## src/rtl/vga_timing_pkg.sv

```systemverilog
// Shared 640x480@60 raster constants and timing helpers for the VGA timing generator.
package vga_timing_pkg;

    localparam int unsigned H_ACTIVE_640 = 640;
    localparam int unsigned H_FP_640     = 16;
    localparam int unsigned H_SYNC_640   = 96;
    localparam int unsigned H_BP_640     = 48;
    localparam int unsigned V_ACTIVE_480 = 480;
    localparam int unsigned V_FP_480     = 10;
    localparam int unsigned V_SYNC_480   = 2;
    localparam int unsigned V_BP_480     = 33;

    localparam bit SYNC_ACTIVE_LOW = 1'b0;

    function automatic int unsigned axis_total(input int unsigned active, input int unsigned fp,
                                               input int unsigned sync, input int unsigned bp);
        return active + fp + sync + bp;
    endfunction

    localparam int unsigned H_TOTAL_640 = axis_total(H_ACTIVE_640, H_FP_640, H_SYNC_640, H_BP_640);
    localparam int unsigned V_TOTAL_480 = axis_total(V_ACTIVE_480, V_FP_480, V_SYNC_480, V_BP_480);

endpackage

```

## src/rtl/vga_axis_counter.sv

```systemverilog
// One raster axis: wrapping position counter plus sync/active decode of the next count.
module vga_axis_counter
    import vga_timing_pkg::*;
#(
    parameter int unsigned ACTIVE = H_ACTIVE_640,
    parameter int unsigned FP     = H_FP_640,
    parameter int unsigned SYNC   = H_SYNC_640,
    parameter int unsigned BP     = H_BP_640,
    parameter int unsigned CNT_W  = 10
) (
    input  logic             clk_i,
    input  logic             rst_ni,
    input  logic             advance_i,
    output logic [CNT_W-1:0] cnt_o,
    output logic [CNT_W-1:0] cnt_nxt_o,
    output logic             wrap_o,
    output logic             sync_act_o,
    output logic             active_o
);

    localparam int unsigned TOTAL = axis_total(ACTIVE, FP, SYNC, BP);

    localparam logic [CNT_W-1:0] LAST    = CNT_W'(TOTAL - 1);
    localparam logic [CNT_W-1:0] SYNC_LO = CNT_W'(ACTIVE + FP);
    localparam logic [CNT_W-1:0] SYNC_HI = CNT_W'(ACTIVE + FP + SYNC);
    localparam logic [CNT_W-1:0] ACT_LIM = CNT_W'(ACTIVE);

    logic [CNT_W-1:0] cnt_q, cnt_d;

    assign wrap_o = advance_i && (cnt_q == LAST);

    always_comb begin
        cnt_d = cnt_q;
        if (advance_i) begin
            cnt_d = wrap_o ? '0 : cnt_q + CNT_W'(1);
        end
    end

    always_ff @(posedge clk_i) begin
        if (!rst_ni) begin
            cnt_q <= LAST;
        end else begin
            cnt_q <= cnt_d;
        end
    end

    // Decode looks at the next count so the parent can register it alongside cnt_q.
    assign cnt_o      = cnt_q;
    assign cnt_nxt_o  = cnt_d;
    assign sync_act_o = (cnt_d >= SYNC_LO) && (cnt_d < SYNC_HI);
    assign active_o   = cnt_d < ACT_LIM;

    always_ff @(posedge clk_i) begin
        assert (ACTIVE >= 1 && FP >= 1 && SYNC >= 1 && BP >= 1)
            else $error("vga_axis_counter: every timing parameter must be >= 1");
        assert (TOTAL <= (32'd1 << CNT_W))
            else $error("vga_axis_counter: CNT_W too narrow for axis total");
    end

endmodule

```

## src/rtl/vga_timing_gen.sv

```systemverilog
// VGA raster timing: registered, mutually aligned syncs, data-enable, coordinates and strobes.
module vga_timing_gen
    import vga_timing_pkg::*;
#(
    parameter int unsigned H_ACTIVE = H_ACTIVE_640,
    parameter int unsigned H_FP     = H_FP_640,
    parameter int unsigned H_SYNC   = H_SYNC_640,
    parameter int unsigned H_BP     = H_BP_640,
    parameter int unsigned V_ACTIVE = V_ACTIVE_480,
    parameter int unsigned V_FP     = V_FP_480,
    parameter int unsigned V_SYNC   = V_SYNC_480,
    parameter int unsigned V_BP     = V_BP_480,
    parameter bit          HS_POL   = SYNC_ACTIVE_LOW,
    parameter bit          VS_POL   = SYNC_ACTIVE_LOW,
    parameter int unsigned CNT_W    = 10
) (
    input  logic             pixel_clk,
    input  logic             rst_n,
    input  logic             en,
    output logic             vga_hs,
    output logic             vga_vs,
    output logic             vga_de,
    output logic [CNT_W-1:0] px_x,
    output logic [CNT_W-1:0] px_y,
    output logic             line_start,
    output logic             frame_start,
    output logic             frame_end
);

    localparam logic [CNT_W-1:0] H_LAST_ACT = CNT_W'(H_ACTIVE - 1);
    localparam logic [CNT_W-1:0] V_LAST_ACT = CNT_W'(V_ACTIVE - 1);

    logic [CNT_W-1:0] h_nxt, v_nxt;
    logic             h_wrap, v_wrap;
    logic             h_sync, v_sync;
    logic             h_active, v_active;

    vga_axis_counter #(
        .ACTIVE (H_ACTIVE),
        .FP     (H_FP),
        .SYNC   (H_SYNC),
        .BP     (H_BP),
        .CNT_W  (CNT_W)
    ) u_h_axis (
        .clk_i      (pixel_clk),
        .rst_ni     (rst_n),
        .advance_i  (en),
        .cnt_o      (px_x),
        .cnt_nxt_o  (h_nxt),
        .wrap_o     (h_wrap),
        .sync_act_o (h_sync),
        .active_o   (h_active)
    );

    vga_axis_counter #(
        .ACTIVE (V_ACTIVE),
        .FP     (V_FP),
        .SYNC   (V_SYNC),
        .BP     (V_BP),
        .CNT_W  (CNT_W)
    ) u_v_axis (
        .clk_i      (pixel_clk),
        .rst_ni     (rst_n),
        .advance_i  (en && h_wrap),
        .cnt_o      (px_y),
        .cnt_nxt_o  (v_nxt),
        .wrap_o     (v_wrap),
        .sync_act_o (v_sync),
        .active_o   (v_active)
    );

    logic hs_q, vs_q, de_q, ls_q, fs_q, fe_q;

    // A wrap on this edge means the counters land on x==0 (and y==0 for v_wrap) next.
    always_ff @(posedge pixel_clk) begin
        if (!rst_n) begin
            hs_q <= ~HS_POL;
            vs_q <= ~VS_POL;
            de_q <= 1'b0;
            ls_q <= 1'b0;
            fs_q <= 1'b0;
            fe_q <= 1'b0;
        end else if (en) begin
            hs_q <= h_sync ? HS_POL : ~HS_POL;
            vs_q <= v_sync ? VS_POL : ~VS_POL;
            de_q <= h_active && v_active;
            ls_q <= h_wrap;
            fs_q <= v_wrap;
            fe_q <= (h_nxt == H_LAST_ACT) && (v_nxt == V_LAST_ACT);
        end
    end

    assign vga_hs      = hs_q;
    assign vga_vs      = vs_q;
    assign vga_de      = de_q;
    assign line_start  = ls_q;
    assign frame_start = fs_q;
    assign frame_end   = fe_q;

endmodule
```

## config.mk

```make
export PLATFORM = asap7
export DESIGN_NAME = vga_timing_gen
export DESIGN_NICKNAME = d
export VERILOG_FILES = /design/src/rtl/vga_timing_pkg.sv /design/src/rtl/vga_axis_counter.sv /design/src/rtl/vga_timing_gen.sv
export SDC_FILE = /design/constraint.sdc
export NUM_CORES = 1
export LEC_CHECK = 0
export BUFFER_PORTS_ARGS = -buffer_cell BUFx2_ASAP7_75t_R
export CAP_MARGIN = 5
export CORE_MARGIN = 1.5
export CORE_UTILIZATION = 60
export CORNER = TC
export CTS_CLUSTER_DIAMETER = 40
export DETAILED_ROUTE_END_ITERATION = 10
export PLACE_DENSITY = 0.81
export REMOVE_ABC_BUFFERS = 1
export SYNTH_ARGS = -nofsm -noshare
export SYNTH_HDL_FRONTEND = slang
export SYNTH_HIERARCHICAL = 1
export SYNTH_MINIMUM_KEEP_SIZE = 0
export SYNTH_SLANG_ARGS = --single-unit
```

## constraint.sdc

```tcl
# times in ps, capacitances in fF
create_clock -name pixel_clk -period 900 [get_ports pixel_clk]
set_input_delay 45 -clock pixel_clk [delete_from_list [all_inputs] [get_ports pixel_clk]]
set_output_delay 45 -clock pixel_clk [all_outputs]
set_load 1 [all_outputs]
```

## asap7_excerpts/config.mk

```make
# Some lines of asap7/config.mk
# A value set with ?= is a default, which the design's own settings replace.
export DONT_USE_CELLS          = *x1p*_ASAP7* *xp*_ASAP7*
export DONT_USE_CELLS          += SDF* ICG*
export IO_PLACER_H             ?= M4
export IO_PLACER_V             ?= M5
export MIN_ROUTING_LAYER       ?= M2
export MIN_CLK_ROUTING_LAYER   ?= M4
export MAX_ROUTING_LAYER       ?= M7
```

## asap7_excerpts/tech.lef

```lef
# Some lines of asap7/lef/asap7_tech_1x_201209.lef
LAYER M2
  TYPE ROUTING ;
  DIRECTION HORIZONTAL ;
  WIDTH 0.018 ;
  PITCH 0.045 0.036 ;
END M2
LAYER M3
  TYPE ROUTING ;
  DIRECTION VERTICAL ;
  PITCH 0.036 ;
  WIDTH 0.018 ;
END M3
LAYER M4
  TYPE ROUTING ;
  DIRECTION HORIZONTAL ;
  PITCH 0.048 ;
  WIDTH 0.024 ;
END M4
LAYER M5
  TYPE ROUTING ;
  DIRECTION VERTICAL ;
  PITCH 0.048 ;
  WIDTH 0.024 ;
END M5
LAYER M6
  TYPE ROUTING ;
  DIRECTION HORIZONTAL ;
  PITCH 0.064 ;
  WIDTH 0.032 ;
END M6
LAYER M7
  TYPE ROUTING ;
  DIRECTION VERTICAL ;
  PITCH 0.064 ;
  WIDTH 0.032 ;
  TYPE ROUTING ;
  DIRECTION VERTICAL ;
END M7
# Some lines of asap7/lef/asap7sc7p5t_28_R_1x_220121a.lef
SITE asap7sc7p5t
  CLASS CORE ;
  SIZE 0.054 BY 0.270 ;
END asap7sc7p5t
```

## asap7_excerpts/setRC.tcl

```tcl
# Some lines of asap7/setRC.tcl
# kohm/um and fF/um, for estimates until the routed wires are extracted.
set_layer_rc -layer M2 -resistance 4.62311E-02 -capacitance 1.84542E-01
set_layer_rc -layer M3 -resistance 3.63251E-02 -capacitance 1.53955E-01
set_layer_rc -layer M4 -resistance 2.03083E-02 -capacitance 1.89434E-01
set_layer_rc -layer M5 -resistance 1.93005E-02 -capacitance 1.71593E-01
set_layer_rc -layer M6 -resistance 1.18619E-02 -capacitance 1.76146E-01
set_layer_rc -layer M7 -resistance 1.25311E-02 -capacitance 1.47030E-01
set_wire_rc -signal -resistance 3.23151E-02 -capacitance 1.73323E-01
set_wire_rc -clock -resistance 5.13971E-02 -capacitance 1.44549E-01
```

## asap7_excerpts/cells.lib

```liberty
/* Parts of the Liberty data used for synthesis and timing (excerpt, values as in the source). It
   holds, for a selection of cell families, the type with the most total area after synthesis (run
   1). It also covers part of the worst setup path after layout (run 1). Some of that path's arcs
   have their delay table, in full. All files have the units and conditions of the first. Everything
   else is left out. */
/* asap7/lib/NLDM/asap7sc7p5t_SEQ_RVT_TT_nldm_220123.lib */
library (asap7sc7p5t_SEQ_RVT_TT_nldm_220123) {
  delay_model : table_lookup;
  capacitive_load_unit (1,ff);
  leakage_power_unit : "1pW";
  time_unit : "1ps";
  voltage_unit : "1V";
  input_threshold_pct_fall : 50;
  input_threshold_pct_rise : 50;
  nom_temperature : 25;
  nom_voltage : 0.7;
  output_threshold_pct_fall : 50;
  output_threshold_pct_rise : 50;
  slew_lower_threshold_pct_fall : 10;
  slew_lower_threshold_pct_rise : 10;
  slew_upper_threshold_pct_fall : 90;
  slew_upper_threshold_pct_rise : 90;
  operating_conditions (PVT_0P7V_25C) {
    process : 1;
    temperature : 25;
    voltage : 0.7;
  }
  cell (DFFHQNx1_ASAP7_75t_R) {
    area : 0.2916;
    leakage_power () {
      value : 229.737;
    }
    pin (QN) {
      direction : output;
      function : "IQN";
    }
    pin (CLK) {
      direction : input;
      capacitance : 0.474736;
    }
    pin (D) {
      direction : input;
      capacitance : 0.558822;
    }
    ff (IQN,IQNN) {
      clocked_on : "CLK";
      next_state : "!D";
    }
  }
}
/* asap7/lib/NLDM/asap7sc7p5t_SIMPLE_RVT_TT_nldm_211120.lib.gz */
library (asap7sc7p5t_SIMPLE_RVT_TT_nldm_211120) {
  lu_table_template (delay_template_7x7_x1) {
    variable_1 : input_net_transition;
    variable_2 : total_output_net_capacitance;
  }
  cell (AND2x2_ASAP7_75t_R) {
    area : 0.08748;
    leakage_power () {
      value : 149.786;
    }
    pin (Y) {
      direction : output;
      function : "(A * B)";
    }
    pin (A) {
      direction : input;
      capacitance : 0.483326;
    }
    pin (B) {
      direction : input;
      capacitance : 0.526322;
    }
  }
  cell (AND3x1_ASAP7_75t_R) {
    area : 0.08748;
    pin (Y) {
      direction : output;
      function : "(A * B * C)";
      timing () {
        related_pin : "A";
        timing_sense : positive_unate;
        timing_type : combinational;
        cell_rise (delay_template_7x7_x1) {
          index_1 ("5, 10, 20, 40, 80, 160, 320");
          index_2 ("0.72, 1.44, 2.88, 5.76, 11.52, 23.04, 46.08");
          values ( \
            "21.9032, 25.6856, 32.1542, 43.9193, 66.7778, 112.209, 202.934", \
            "23.199, 27.0287, 33.423, 45.264, 68.1175, 113.545, 204.27", \
            "26.0651, 29.7847, 36.242, 48.0587, 70.9473, 116.391, 207.117", \
            "30.938, 34.7693, 41.3084, 53.1461, 75.9972, 121.454, 212.187", \
            "37.527, 41.366, 47.9587, 60.032, 83.1851, 128.678, 219.423", \
            "46.8281, 50.8046, 57.4809, 69.4922, 92.6312, 138.593, 229.408", \
            "59.5596, 63.9331, 70.9588, 83.0421, 106.127, 151.84, 243.007" \
          );
        }
      }
    }
    pin (A) {
      direction : input;
      capacitance : 0.589755;
    }
    pin (B) {
      direction : input;
      capacitance : 0.553015;
    }
    pin (C) {
      direction : input;
      capacitance : 0.55229;
    }
  }
  cell (NAND2x1_ASAP7_75t_R) {
    area : 0.08748;
    pin (Y) {
      direction : output;
      function : "(!A) + (!B)";
      timing () {
        related_pin : "B";
        timing_sense : negative_unate;
        timing_type : combinational;
        cell_rise (delay_template_7x7_x1) {
          index_1 ("5, 10, 20, 40, 80, 160, 320");
          index_2 ("0.72, 1.44, 2.88, 5.76, 11.52, 23.04, 46.08");
          values ( \
            "8.419, 11.4826, 17.3441, 28.825, 51.5979, 97.0323, 187.847", \
            "10.162, 13.1686, 19.0423, 30.5922, 53.3917, 98.8044, 189.635", \
            "13.3084, 16.7799, 22.6515, 34.1504, 57.0868, 102.469, 193.251", \
            "17.7759, 22.5123, 29.8862, 41.8162, 64.6018, 110.272, 200.694", \
            "24.1527, 30.6965, 40.686, 55.8825, 79.3889, 124.63, 215.237", \
            "33.4962, 42.2914, 56.0224, 77.1194, 108.249, 155.287, 246.146", \
            "47.5216, 58.9688, 78.0247, 106.629, 149.89, 212.137, 307.112" \
          );
        }
      }
    }
    pin (A) {
      direction : input;
      capacitance : 0.990183;
    }
    pin (B) {
      direction : input;
      capacitance : 0.990331;
    }
  }
  cell (XNOR2x2_ASAP7_75t_R) {
    area : 0.16038;
    leakage_power () {
      value : 236.537;
    }
    pin (Y) {
      direction : output;
      function : "(A * B) + (!A * !B)";
    }
    pin (A) {
      direction : input;
      capacitance : 0.972655;
    }
    pin (B) {
      direction : input;
      capacitance : 0.940348;
    }
  }
}
```

Use of the excerpt's cells after synthesis (run 1) --
Instances and area:
- DFFHQNx1 | number 26, area of all instances 7.582 um^2
- XNOR2x2 | number 10, area of all instances 1.604 um^2
- AND2x2 | number 18, area of all instances 1.575 um^2
- AND3x1 | number 11, area of all instances 0.962 um^2
- NAND2x1 | number 7, area of all instances 0.612 um^2
- types not in the excerpt (25) | number 122, area of all instances 10.848 um^2
- total | number 194, area of all instances 23.182 um^2

Cell delays on the worst setup path of the routed design (run 1) --
Extracted parasitics: loads include the wires, and delays are computed at the effective capacitance, not at the whole load.
Launch: kind flip-flop to flip-flop, clock arrival at the launching flip-flop 50.3 ps
Arcs:
- DFFHQNx1 | arc CLK -> QN, edge in and out rise -> fall, wire delay to the input 0.0 ps, slew at the input 43.3 ps, load capacitance 2.97 fF, arc delay 70.5 ps
- INVx1 | arc A -> Y, edge in and out fall -> rise, wire delay to the input 0.2 ps, slew at the input 36.0 ps, load capacitance 2.61 fF, arc delay 25.4 ps
- AND3x1 | arc A -> Y, edge in and out rise -> rise, wire delay to the input 0.1 ps, slew at the input 31.2 ps, load capacitance 4.00 fF, arc delay 43.6 ps
- AND5x1 | arc D -> Y, edge in and out rise -> rise, wire delay to the input 0.3 ps, slew at the input 42.2 ps, load capacitance 0.86 fF, arc delay 46.3 ps
- AND2x2 | arc B -> Y, edge in and out rise -> rise, wire delay to the input 0.1 ps, slew at the input 18.2 ps, load capacitance 6.68 fF, arc delay 35.0 ps
- INVx2 | arc A -> Y, edge in and out rise -> fall, wire delay to the input 0.7 ps, slew at the input 35.7 ps, load capacitance 3.15 fF, arc delay 16.9 ps
- OR5x1 | arc E -> Y, edge in and out fall -> fall, wire delay to the input 0.1 ps, slew at the input 19.2 ps, load capacitance 1.41 fF, arc delay 52.5 ps
- OA211x2 | arc C -> Y, edge in and out fall -> fall, wire delay to the input 0.1 ps, slew at the input 21.9 ps, load capacitance 1.70 fF, arc delay 43.5 ps
- OA211x2 | arc B -> Y, edge in and out fall -> fall, wire delay to the input 0.1 ps, slew at the input 16.3 ps, load capacitance 0.66 fF, arc delay 36.7 ps
- AND2x2 | arc B -> Y, edge in and out fall -> fall, wire delay to the input 0.1 ps, slew at the input 12.8 ps, load capacitance 0.60 fF, arc delay 19.9 ps
- AO21x1 | arc B -> Y, edge in and out fall -> fall, wire delay to the input 0.0 ps, slew at the input 8.2 ps, load capacitance 1.13 fF, arc delay 23.3 ps
- NAND2x1 | arc B -> Y, edge in and out fall -> rise, wire delay to the input 0.1 ps, slew at the input 13.1 ps, load capacitance 0.61 fF, arc delay 10.7 ps
At the end point: data arrival time 476.8 ps, required time 935.2 ps, slack 458.4 ps

==> results_dict.tcl, run 1 <==
set metrics [dict create \
    worstPathRequired_ps 935 \
    hold_viol 0 \
    vias 1739 \
    synth.largest_area_cell "DFFHQNx1" \
    globalRoute.busiestLayer "M3" \
    hold_start "rst_n" \
    ir_drop_uv 939 \
    cp_max_fo 8 \
    yosys.area.top_type_share_pct 32.7 \
    fin_crit_sh_pct 49.1 \
    drt_iter0_drc 39 \
    cts.path.max_buffers 2 \
    fin_util_pct 72.2 \
    maxSlewViolCount 0 \
    multi_input_area_sq_um 13.4 \
    crit_arrival_ps 477 \
    drc 0 \
    cts_max_level 1 \
    status "finished, final reports clean" \
    die_area_sq_um 84.9 \
    wl_microns 421 \
    die_y_microns 9.22 \
    grt_max_degree 21 \
    gp_congestion 0.501 \
    finalSetupViolations 0 \
    synth_cell_types 30 \
    layoutNonFillerInstCount 265 \
    ys_ff_latch 26 \
    min_to "u_h_axis/cnt_o[8]" \
    core_area_sq_um 36.6 \
    dpl.hpwl_microns 349 \
    cts_buffers 3 \
    gr-total-overflow 0 \
    avgViaCountPerCell 6.56 \
    hold_buffers 0 \
    clkTransAtPathRegs_ps 43 \
    leakage_uw 0.0258 \
    p_per_area_nw_per_um2 3120 \
    worst-r2r-cell-count 11 \
    syn2layout_area_growth_pct 13.8 \
    fillCellCount 214 \
    drt_pass1_iterations 2 \
    syn_inst 194 \
    end_kind "flip-flop" \
    post-place-cells 261 \
    async_reset_ff_share_pct 0 \
    ys_warn_count 34 \
    clkSinkCount 26 \
    grt_pass1_vias 1614 \
    insertion_delay_ps 51 \
    cts_resized 0 \
    die_w_microns 9.22 \
    drive_gt1_share_pct 37.6 \
    grt_pass1_wl_microns 679 \
    io_pins 29 \
    slew_headroom_pct 74.3 \
    grt.total_usage_pct 6.04 \
    num_rows 22 \
    max_clock_freq_mhz 2260 \
    nets 225 \
    regArea_sq_um 7.58 \
    seq_area_frac_synth_pct 32.7 \
    postRouteAntennaNets 0 \
    hold_path.class "input port to flip-flop" \
    r2r_slack_ps 458 \
    critPathLaunchType "flip-flop" \
    syn_avg_cell_area_sq_um 0.119 \
    crit_path_start "u_h_axis/cnt_o[0]" \
    skew_ps 5.49 \
    root_buffer "BUFx2" \
    synthFlopType "DFFHQNx1" \
    rr_endpoint "vga_vs" \
    grt_use_m2_pct 12.0 \
    postCtsSetupRepairBufs 0 \
    m3_usage_pct 12.6 \
    antennaDiodeCount 0 \
    syn_area_sq_um 23.2 \
    worst_slew_pin_slew_ps 82.1 \
    holdPathStages 2 \
    cts_tree "done" \
    synthTopCellsByArea "DFFHQNx1 33%, XNOR2x2 6.9%, AND2x2 6.8%" \
    post-route-min-period_ps 442 \
    rsz0062_at_grt "no" \
    initial_core_util_pct 63.4 \
    cap_viol_max_count 0 \
    wl_per_cell_microns 1.59 \
    path_class "flip-flop to flip-flop" \
    r2r-start "u_h_axis/cnt_o[0]" \
    use_m4_pct 2.98 \
    fin_tns_setup_ps 0 \
    portBuffers 28 \
]
## sequential cells by signal, indices dropped and copies added, names as in the netlist
register / flops
frame_start: 1
u_v_axis/cnt_o: 10
u_h_axis/cnt_o: 10
vga_hs: 1
vga_de: 1
line_start: 1
vga_vs: 1
frame_end: 1
## cells by family (layout without fill, tap and decap cells)
group                  after synthesis  in the layout  share of synthesized area (%)
AO/OA/AOI/OAI                       27             27                           12.8
AND/OR/NAND/NOR                     90             90                           36.8
flip-flops                          26             26                           32.7
XOR/XNOR                            12             12                           8.43
buffers and inverters               39             66                           9.31
## power breakdown
| part | switching (uW) | total, uW | internal, uW |
|---|---|---|---|
| combinational | 12.8 | 25.8 | 12.9 |
| sequential | 3.49 | 41.2 | 37.7 |
| clock | 9.94 | 15.4 | 5.48 |
## layer usage
metal	wire [microns]	up-vias
M7	0	-
M6	0	0
M5	11	0
M4	38	19
M3	205	96
M2	165	922
M1	-	702
## cell usage in the layout (no fill, tap or decap), types with 5 or more instances in the layout
master,count
OA211x2,5
NAND2x1,7
BUFx2,31
AND2x2,18
DFFHQNx1,26
AND3x1,11
OR2x2,7
NOR2x1,13
AO21x1,9
AND4x1,9
AND5x1,5
XNOR2x2,10
OR3x1,9
INVx1,30
## cell type report
cell class,instances,area share [%]
clock buffer,4,1.27
inverter,34,6.46
multi-input combinational,129,50.9
sequential,26,28.7
tap,44,4.86
timing repair buffer,28,7.73
## critical path: stages (launching register included)
cell	delay, ps
DFFHQNx1	71
INVx1	25
AND3x1	44
AND5x1	46
AND2x2	35
INVx2	17
OR5x1	53
OA211x2	44
OA211x2	37
AND2x2	20
AO21x1	23
NAND2x1	11
## cell usage after synthesis, types with 5 or more instances
cell,instances
AND3x1,11
NAND2x1,7
DFFHQNx1,26
NOR2x1,13
OR3x1,9
OR2x2,7
OA211x2,5
AND4x1,9
AND2x2,18
XNOR2x2,10
AND5x1,5
AO21x1,9
INVx1,30
## stage by stage
step | power [uW] | hold WS (ps) | setup WS (ps) | area, sq um
floorplan | 63.1 | 39.3 | 485 | 22.7
global placement | 68.2 | 65.4 | 474 | 26.1
detailed placement | 68.5 | 65.9 | 467 | 26.1
CTS | 82.8 | 27.6 | 459 | 26.4
global route | 84.8 | 28.6 | 447 | 26.4
finish | 82.4 | 29.3 | 458 | 26.4
## worst max-delay path by stage
stage                  end  slack (ps)  depth (start not counted)
floorplan           vga_vs         485                         11
finish              vga_vs         458                         11
global placement    vga_vs         474                         11
detailed placement  vga_vs         467                         11
global route        vga_vs         447                         11
CTS                 vga_vs         459                         11
(Power assumes the default switching activity.)
==> inputs of run 2 (changes only) <==
--- a/config.mk
+++ b/config.mk
@@ -5,14 +5,15 @@
 export SDC_FILE = /design/constraint.sdc
 export NUM_CORES = 1
 export LEC_CHECK = 0
+export ABC_AREA = 1
 export BUFFER_PORTS_ARGS = -buffer_cell BUFx2_ASAP7_75t_R
 export CAP_MARGIN = 5
 export CORE_MARGIN = 1.5
-export CORE_UTILIZATION = 60
+export CORE_UTILIZATION = 52
 export CORNER = TC
 export CTS_CLUSTER_DIAMETER = 40
 export DETAILED_ROUTE_END_ITERATION = 10
-export PLACE_DENSITY = 0.81
+export PLACE_DENSITY = 0.73
 export REMOVE_ABC_BUFFERS = 1
 export SYNTH_ARGS = -nofsm -noshare
 export SYNTH_HDL_FRONTEND = slang
==> constraint.sdc (replaced) <==
# times in ps, capacitances in fF
create_clock -name pixel_clk -period 350 [get_ports pixel_clk]
set_input_delay 17.5 -clock pixel_clk [delete_from_list [all_inputs] [get_ports pixel_clk]]
set_output_delay 17.5 -clock pixel_clk [all_outputs]
set_load 1 [all_outputs]
==> run 2 against run 1 <==
  * The flow now finishes with violations (negative setup slack)
  * Clock-buffer cell count is the same
  * Area after synthesis grew 19%
  * Via count grew 9.7%
  * Global-route usage shrank 0.24 points
==> results_dict.tcl, run 2 <==
set metrics [dict create \
    cts.path.max_buffers 2 \
    slew_headroom_pct 72.5 \
    end_kind "flip-flop" \
    grt_max_degree 20 \
    crit_slowest_cell "DFFHQNx1" \
    hold_buffers 0 \
    avgViaCountPerCell 5.56 \
    leakage_uw 0.0331 \
    synth_simple_gate_area_share_pct 41.7 \
    ir_drop_uv 2090 \
    synthFlopType "DFFHQNx1" \
    seq_area_frac_synth_pct 27.6 \
    insertion_delay_ps 51 \
    cts_buffers 3 \
    p_per_area_nw_per_um2 7660 \
    cp_max_fo 4 \
    drt_pass1_iterations 2 \
    synth_xor_area_share_pct 3.50 \
    ys_ff_latch 26 \
    maxSlewViolCount 0 \
    fin_crit_sh_pct 102 \
    final_cell_mix "37 x BUFx3, 33 x INVx1, 31 x BUFx2, 28 x NAND2x1, 27 x NOR2x1" \
    cts_tree "done" \
    wl_microns 478 \
    syn_area_sq_um 27.5 \
    mostFrequentLayoutCell "BUFx3" \
    drive_gt1_share_pct 44.7 \
    initial_core_util_pct 54.1 \
    core_area_sq_um 50.8 \
    path_class "flip-flop to flip-flop" \
    wl_per_cell_microns 1.39 \
    die_y_microns 10.3 \
    worst_slew_pin_slew_ps 88.0 \
    crit_arrival_ps 412 \
    synth.largest_area_cell "DFFHQNx1" \
    die_area_sq_um 105 \
    rsz0062_at_grt "yes" \
    clkTransAtPathRegs_ps 45 \
    syn_inst 230 \
    critPathLaunchType "flip-flop" \
    clkSinkCount 26 \
    gp_congestion 0.514 \
    gr-total-overflow 0 \
    post-place-ws_ps -19.7 \
    setup_ws_ps -6.53 \
    synth-adder-area-share_pct 0 \
    yosysMostFrequentCell "INVx1" \
    cts_max_level 1 \
    grt.total_usage_pct 5.80 \
    fillCellCount 303 \
    synth-compound-area-share_pct 16.5 \
    synth_cell_types 29 \
    drt_iter0_drc 8 \
    finalSetupViolations 3 \
    crit_path_frequent_cell "NOR2x1" \
    postRouteAntennaNets 0 \
    syn2layout_area_growth_pct 23.6 \
    dpl.hpwl_microns 398 \
    io_pins 29 \
    num_rows 26 \
    path_cells "NOR2x2, NAND2x2, NOR2x2, NAND2x2, INVx2, AND2x4, INVx5, NOR2x2, NAND3x2, NOR2x1, AND2x2, NOR2x1, NOR2x1, NAND3x1, NOR2x1, NAND2x1, AOI21x1" \
    root_buffer "BUFx2" \
    worstPathRequired_ps 406 \
    ys_warn_count 34 \
    nets 295 \
    antennaDiodeCount 0 \
    grt_pass1_vias 1762 \
    vias 1907 \
    skew_ps 4.43 \
    holdWs_ps 2.01 \
    hold_viol 0 \
    synthTopCellsByCount "34 x INVx1, 28 x NAND2x1, 27 x NOR2x1" \
    die_w_microns 10.3 \
    synthTopCellsByArea "DFFHQNx1 28%, NAND2x1 8.9%, NOR2x1 8.6%" \
    async_reset_ff_share_pct 0 \
    cap_viol_max_count 0 \
    slowest_delay_ps 70 \
    synth_comb_area_leader "simple AND/OR/NAND/NOR gates" \
    status "finished with violations" \
    portBuffers 28 \
    drc 0 \
    max_clock_freq_mhz 2800 \
    hold_path.class "input port to flip-flop" \
    syn_avg_cell_area_sq_um 0.120 \
    yosys.area.top_type_share_pct 27.6 \
    grt_pass1_wl_microns 821 \
    post-route-min-period_ps 357 \
    violations "negative setup slack" \
]
## run 2: per-stage QoR
step                      cell area (sq um)  utilization [%]  power, uW  cells  TNS, ps
after CTS                              33.8             66.6        259    341    -12.2
final                                  34.0             66.9        260    343    -19.2
after floorplan                        26.7                -        185    222     -138
after global placement                 32.9             64.8        217    333    -24.7
after detailed placement               32.9             64.8        217    333    -43.9
after global routing                   34.0             66.9        269    343    -55.5
## run 2: cells by family after synthesis
family,count (synthesis)
and+or+nand+nor,107
buffers and inverters,51
DFF,26
AOI/OAI and AO/OA,40
xor gates and xnor gates,6
## run 2: final cells by class
| cell class | count | area, sq um | area share (%) |
|---|---|---|---|
| clock buffers | 4 | 0.335 | 0.987 |
| inverters | 43 | 2.13 | 6.26 |
| multi-input cells | 153 | 17.1 | 50.5 |
| flip-flops and latches | 26 | 7.58 | 22.3 |
| well taps | 52 | 1.52 | 4.46 |
| repair buffers | 65 | 5.28 | 15.5 |
## run 2: per-layer routing
layer | vias to the layer above | routed length, microns | GRT usage [%]
M6 | 0 | 0 | 0
M1 | 820 | - | -
M5 | 0 | 12 | 1.50
M2 | 999 | 212 | 14.2
M4 | 19 | 28 | 1.41
M7 | - | 0 | 0
M3 | 69 | 224 | 10.9
## run 2: what timing repair did
item | 4_1_cts | 5_1_grt
resized for setup | 3 | 0
endpoints found under the setup margin | 3 | 3
setup buffers | 4 | 2
cloned | 0 | 0
endpoints found under the hold margin | 0 | 0
pin swaps | 10 | 8
## run 2: path summary, 6_finish.rpt
kind | startpoint | end | slack, ps | cells past startpoint
worst max-delay path | u_h_axis/cnt_o[1] | frame_end | -7 | 17
worst min-delay path | rst_n | u_v_axis/cnt_o[9] | 2 | 2
worst max register to register | u_h_axis/cnt_o[1] | frame_end | -7 | 17
worst min register to register | vga_vs | vga_vs | 62 | 2
## run 2: worst max-delay path, delay by kind of cell (launching register included)
kind	cells	cell delay [ps]
buf+inv	2	17
flops	1	70
compound gates	1	10
simple gates	14	261
## run 2: power by group
group / leakage [uW] / switching [uW] / internal (uW)
clock: 0.000341 / 27.1 / 14.1
sequential: 0.00572 / 6.08 / 97.9
combinational: 0.0270 / 60.4 / 54.8
total: 0.0331 / 93.5 / 167
==> inputs of run 3 (changes only) <==
--- a/config.mk
+++ b/config.mk
@@ -9,12 +9,13 @@
 export BUFFER_PORTS_ARGS = -buffer_cell BUFx2_ASAP7_75t_R
 export CAP_MARGIN = 5
 export CORE_MARGIN = 1.5
-export CORE_UTILIZATION = 52
+export CORE_UTILIZATION = 30
 export CORNER = TC
 export CTS_CLUSTER_DIAMETER = 40
 export DETAILED_ROUTE_END_ITERATION = 10
-export PLACE_DENSITY = 0.73
+export PLACE_DENSITY = 0.47
 export REMOVE_ABC_BUFFERS = 1
+export SETUP_SLACK_MARGIN = 30.0
 export SYNTH_ARGS = -nofsm -noshare
 export SYNTH_HDL_FRONTEND = slang
 export SYNTH_HIERARCHICAL = 1
==> run 3 against run 2 <==
  * The run still ends with negative setup slack unresolved
  * Clock-buffer cell count stayed put
  * Utilization shrank 28 points
  * Critical path depth rose by 1
  * First-iteration DRC count grew to 3.3 times the previous value
  * Setup slack worse by 0.78 ps
  * Cell area is 2.1% higher
  * Global-route usage fell by 1.6 points
  * Fmax down 0.22%
  * Die area is 50% higher
  * Via count down 2.2%
  * Clock skew increased by 0.23 ps
  * Critical path type unchanged
  * Highest routed layer unchanged
==> results_dict.tcl, run 3 (synthesized netlist as in run 2, its figures left out) <==
set metrics [dict create \
    grt_pass1_wl_microns 866 \
    cap_viol_max_count 0 \
    setup_ws_ps -7.31 \
    cts.path.max_buffers 2 \
    worst-r2r-cell-count 18 \
    drc 0 \
    fin_crit_sh_pct 102 \
    cts_tree "done" \
    num_rows 35 \
    final_cell_mix "32 x INVx1, 32 x BUFx2, 32 x BUFx3, 28 x NAND2x1" \
    dpl.hpwl_microns 431 \
    gr-total-overflow 0 \
    status "finished with violations" \
    cts_max_level 1 \
    root_buffer "BUFx2" \
    fin_tns_setup_ps -7.38 \
    finalSetupViolations 2 \
    drt_pass1_iterations 3 \
    post-route-min-period_ps 357 \
    hold_viol 0 \
    vias 1865 \
    gp_congestion 0.537 \
    slowest_delay_ps 70 \
    clkSinkCount 26 \
    antennaDiodeCount 0 \
    worstPathRequired_ps 404 \
    p_per_area_nw_per_um2 7500 \
    avgViaCountPerCell 5.18 \
    crit_arrival_ps 411 \
    die_area_sq_um 158 \
    end_kind "flip-flop" \
    die_y_microns 12.6 \
    postRouteAntennaNets 0 \
    core_area_sq_um 90.3 \
    cts_buffers 3 \
    fin_util_pct 38.4 \
    max_clock_freq_mhz 2800 \
    io_pins 29 \
    skew_ps 4.66 \
    insertion_delay_ps 52 \
    syn2layout_area_growth_pct 26.2 \
    holdPathStages 3 \
    post-place-cells 346 \
    portBuffers 28 \
    critPathLaunchType "flip-flop" \
    wl_microns 524 \
    drive_gt1_share_pct 45.2 \
    layoutNonFillerInstCount 360 \
    ir_drop_uv 1810 \
    clkTransAtPathRegs_ps 47 \
    maxSlewViolCount 0 \
    violations "negative setup slack" \
    path_class "flip-flop to flip-flop" \
    grt_max_degree 20 \
    hold_path.class "input port to flip-flop" \
    power_uw 260 \
    wl_per_cell_microns 1.46 \
    initial_core_util_pct 30.4 \
    grt.total_usage_pct 4.20 \
    crit_path_frequent_cell "NOR2x1" \
    grt_pass1_vias 1804 \
    path_cells "NOR2x2, NAND2x2, NOR2x2, NAND2x2, INVx2, AND2x4, INVx5, NOR2x2, NAND2x2, NOR2x1, NAND2x1, NAND2x1, NOR2x1, NOR2x1, NAND3x1, NOR2x1, NAND2x1, AOI21x1" \
    crit_slowest_cell "DFFHQNx1" \
    rsz0062_at_grt "yes" \
    drt_iter0_drc 26 \
    nets 294 \
    worst_slew_pin_slew_ps 88.4 \
    leakage_uw 0.0338 \
    cp_max_fo 4 \
    die_w_microns 12.6 \
    slew_headroom_pct 72.4 \
]
run 3: layout make-up:
class / count / area (sq um)
fill: 497 / 55.6
multi-input combinational: 153 / 17.3
sequential: 26 / 7.58
timing repair buffer: 64 / 5.35
inverter: 43 / 2.14
tap: 70 / 2.04
clock buffer: 4 / 0.335
run 3: repair_timing:
action	in CTS	in global routing
gates resized for setup	5	5
hold buffers	1	0
setup endpoints to repair	7	7
pin swaps	15	8
setup buffers	6	3
endpoints found under the hold margin	2	0
run 3: routing by layer:
layer  part of all wire [%]  vias to the layer above  global-route usage, %  routed length [microns]
M6                        0                        0                      0                        0
M2                       49                      976                   10.6                      255
M1                        -                      818                      -                        -
M3                       44                       53                   7.44                      229
M5                      3.4                        0                   1.44                       18
M7                        0                        -                      0                        0
M4                      4.0                       18                  0.982                       21
run 3: through the flow:
step | hold slack [ps] | cell area (sq um) | setup slack, ps
floorplan | 11.8 | 26.7 | -48.5
global placement | 65.2 | 33.0 | -18.4
detailed placement | 64.1 | 33.0 | -24.8
CTS | 9.21 | 34.2 | -10.9
global route | 11.0 | 34.7 | -24.0
finish | 10.9 | 34.7 | -7.31
run 3: path summary, 6_finish.rpt:
path	start	endpoint	slack (ps)
setup / recovery	u_h_axis/cnt_o[0]	frame_end	-7
hold / removal	en	frame_end	11
setup reg to reg	u_h_axis/cnt_o[0]	frame_end	-7
hold reg to reg	vga_vs	vga_vs	63
run 3: worst max-delay path, delay by kind of cell, from the launching register on:
kind	cells	cell delay (ps)
flops	1	70
buf+inv	2	17
simple gates	15	259
compound gates	1	10
run 3: power by group:
part | internal (uW) | switching (uW)
clock network | 14.1 | 28.2
registers | 97.8 | 6.02
logic | 54.1 | 60.0
total | 166 | 94.2
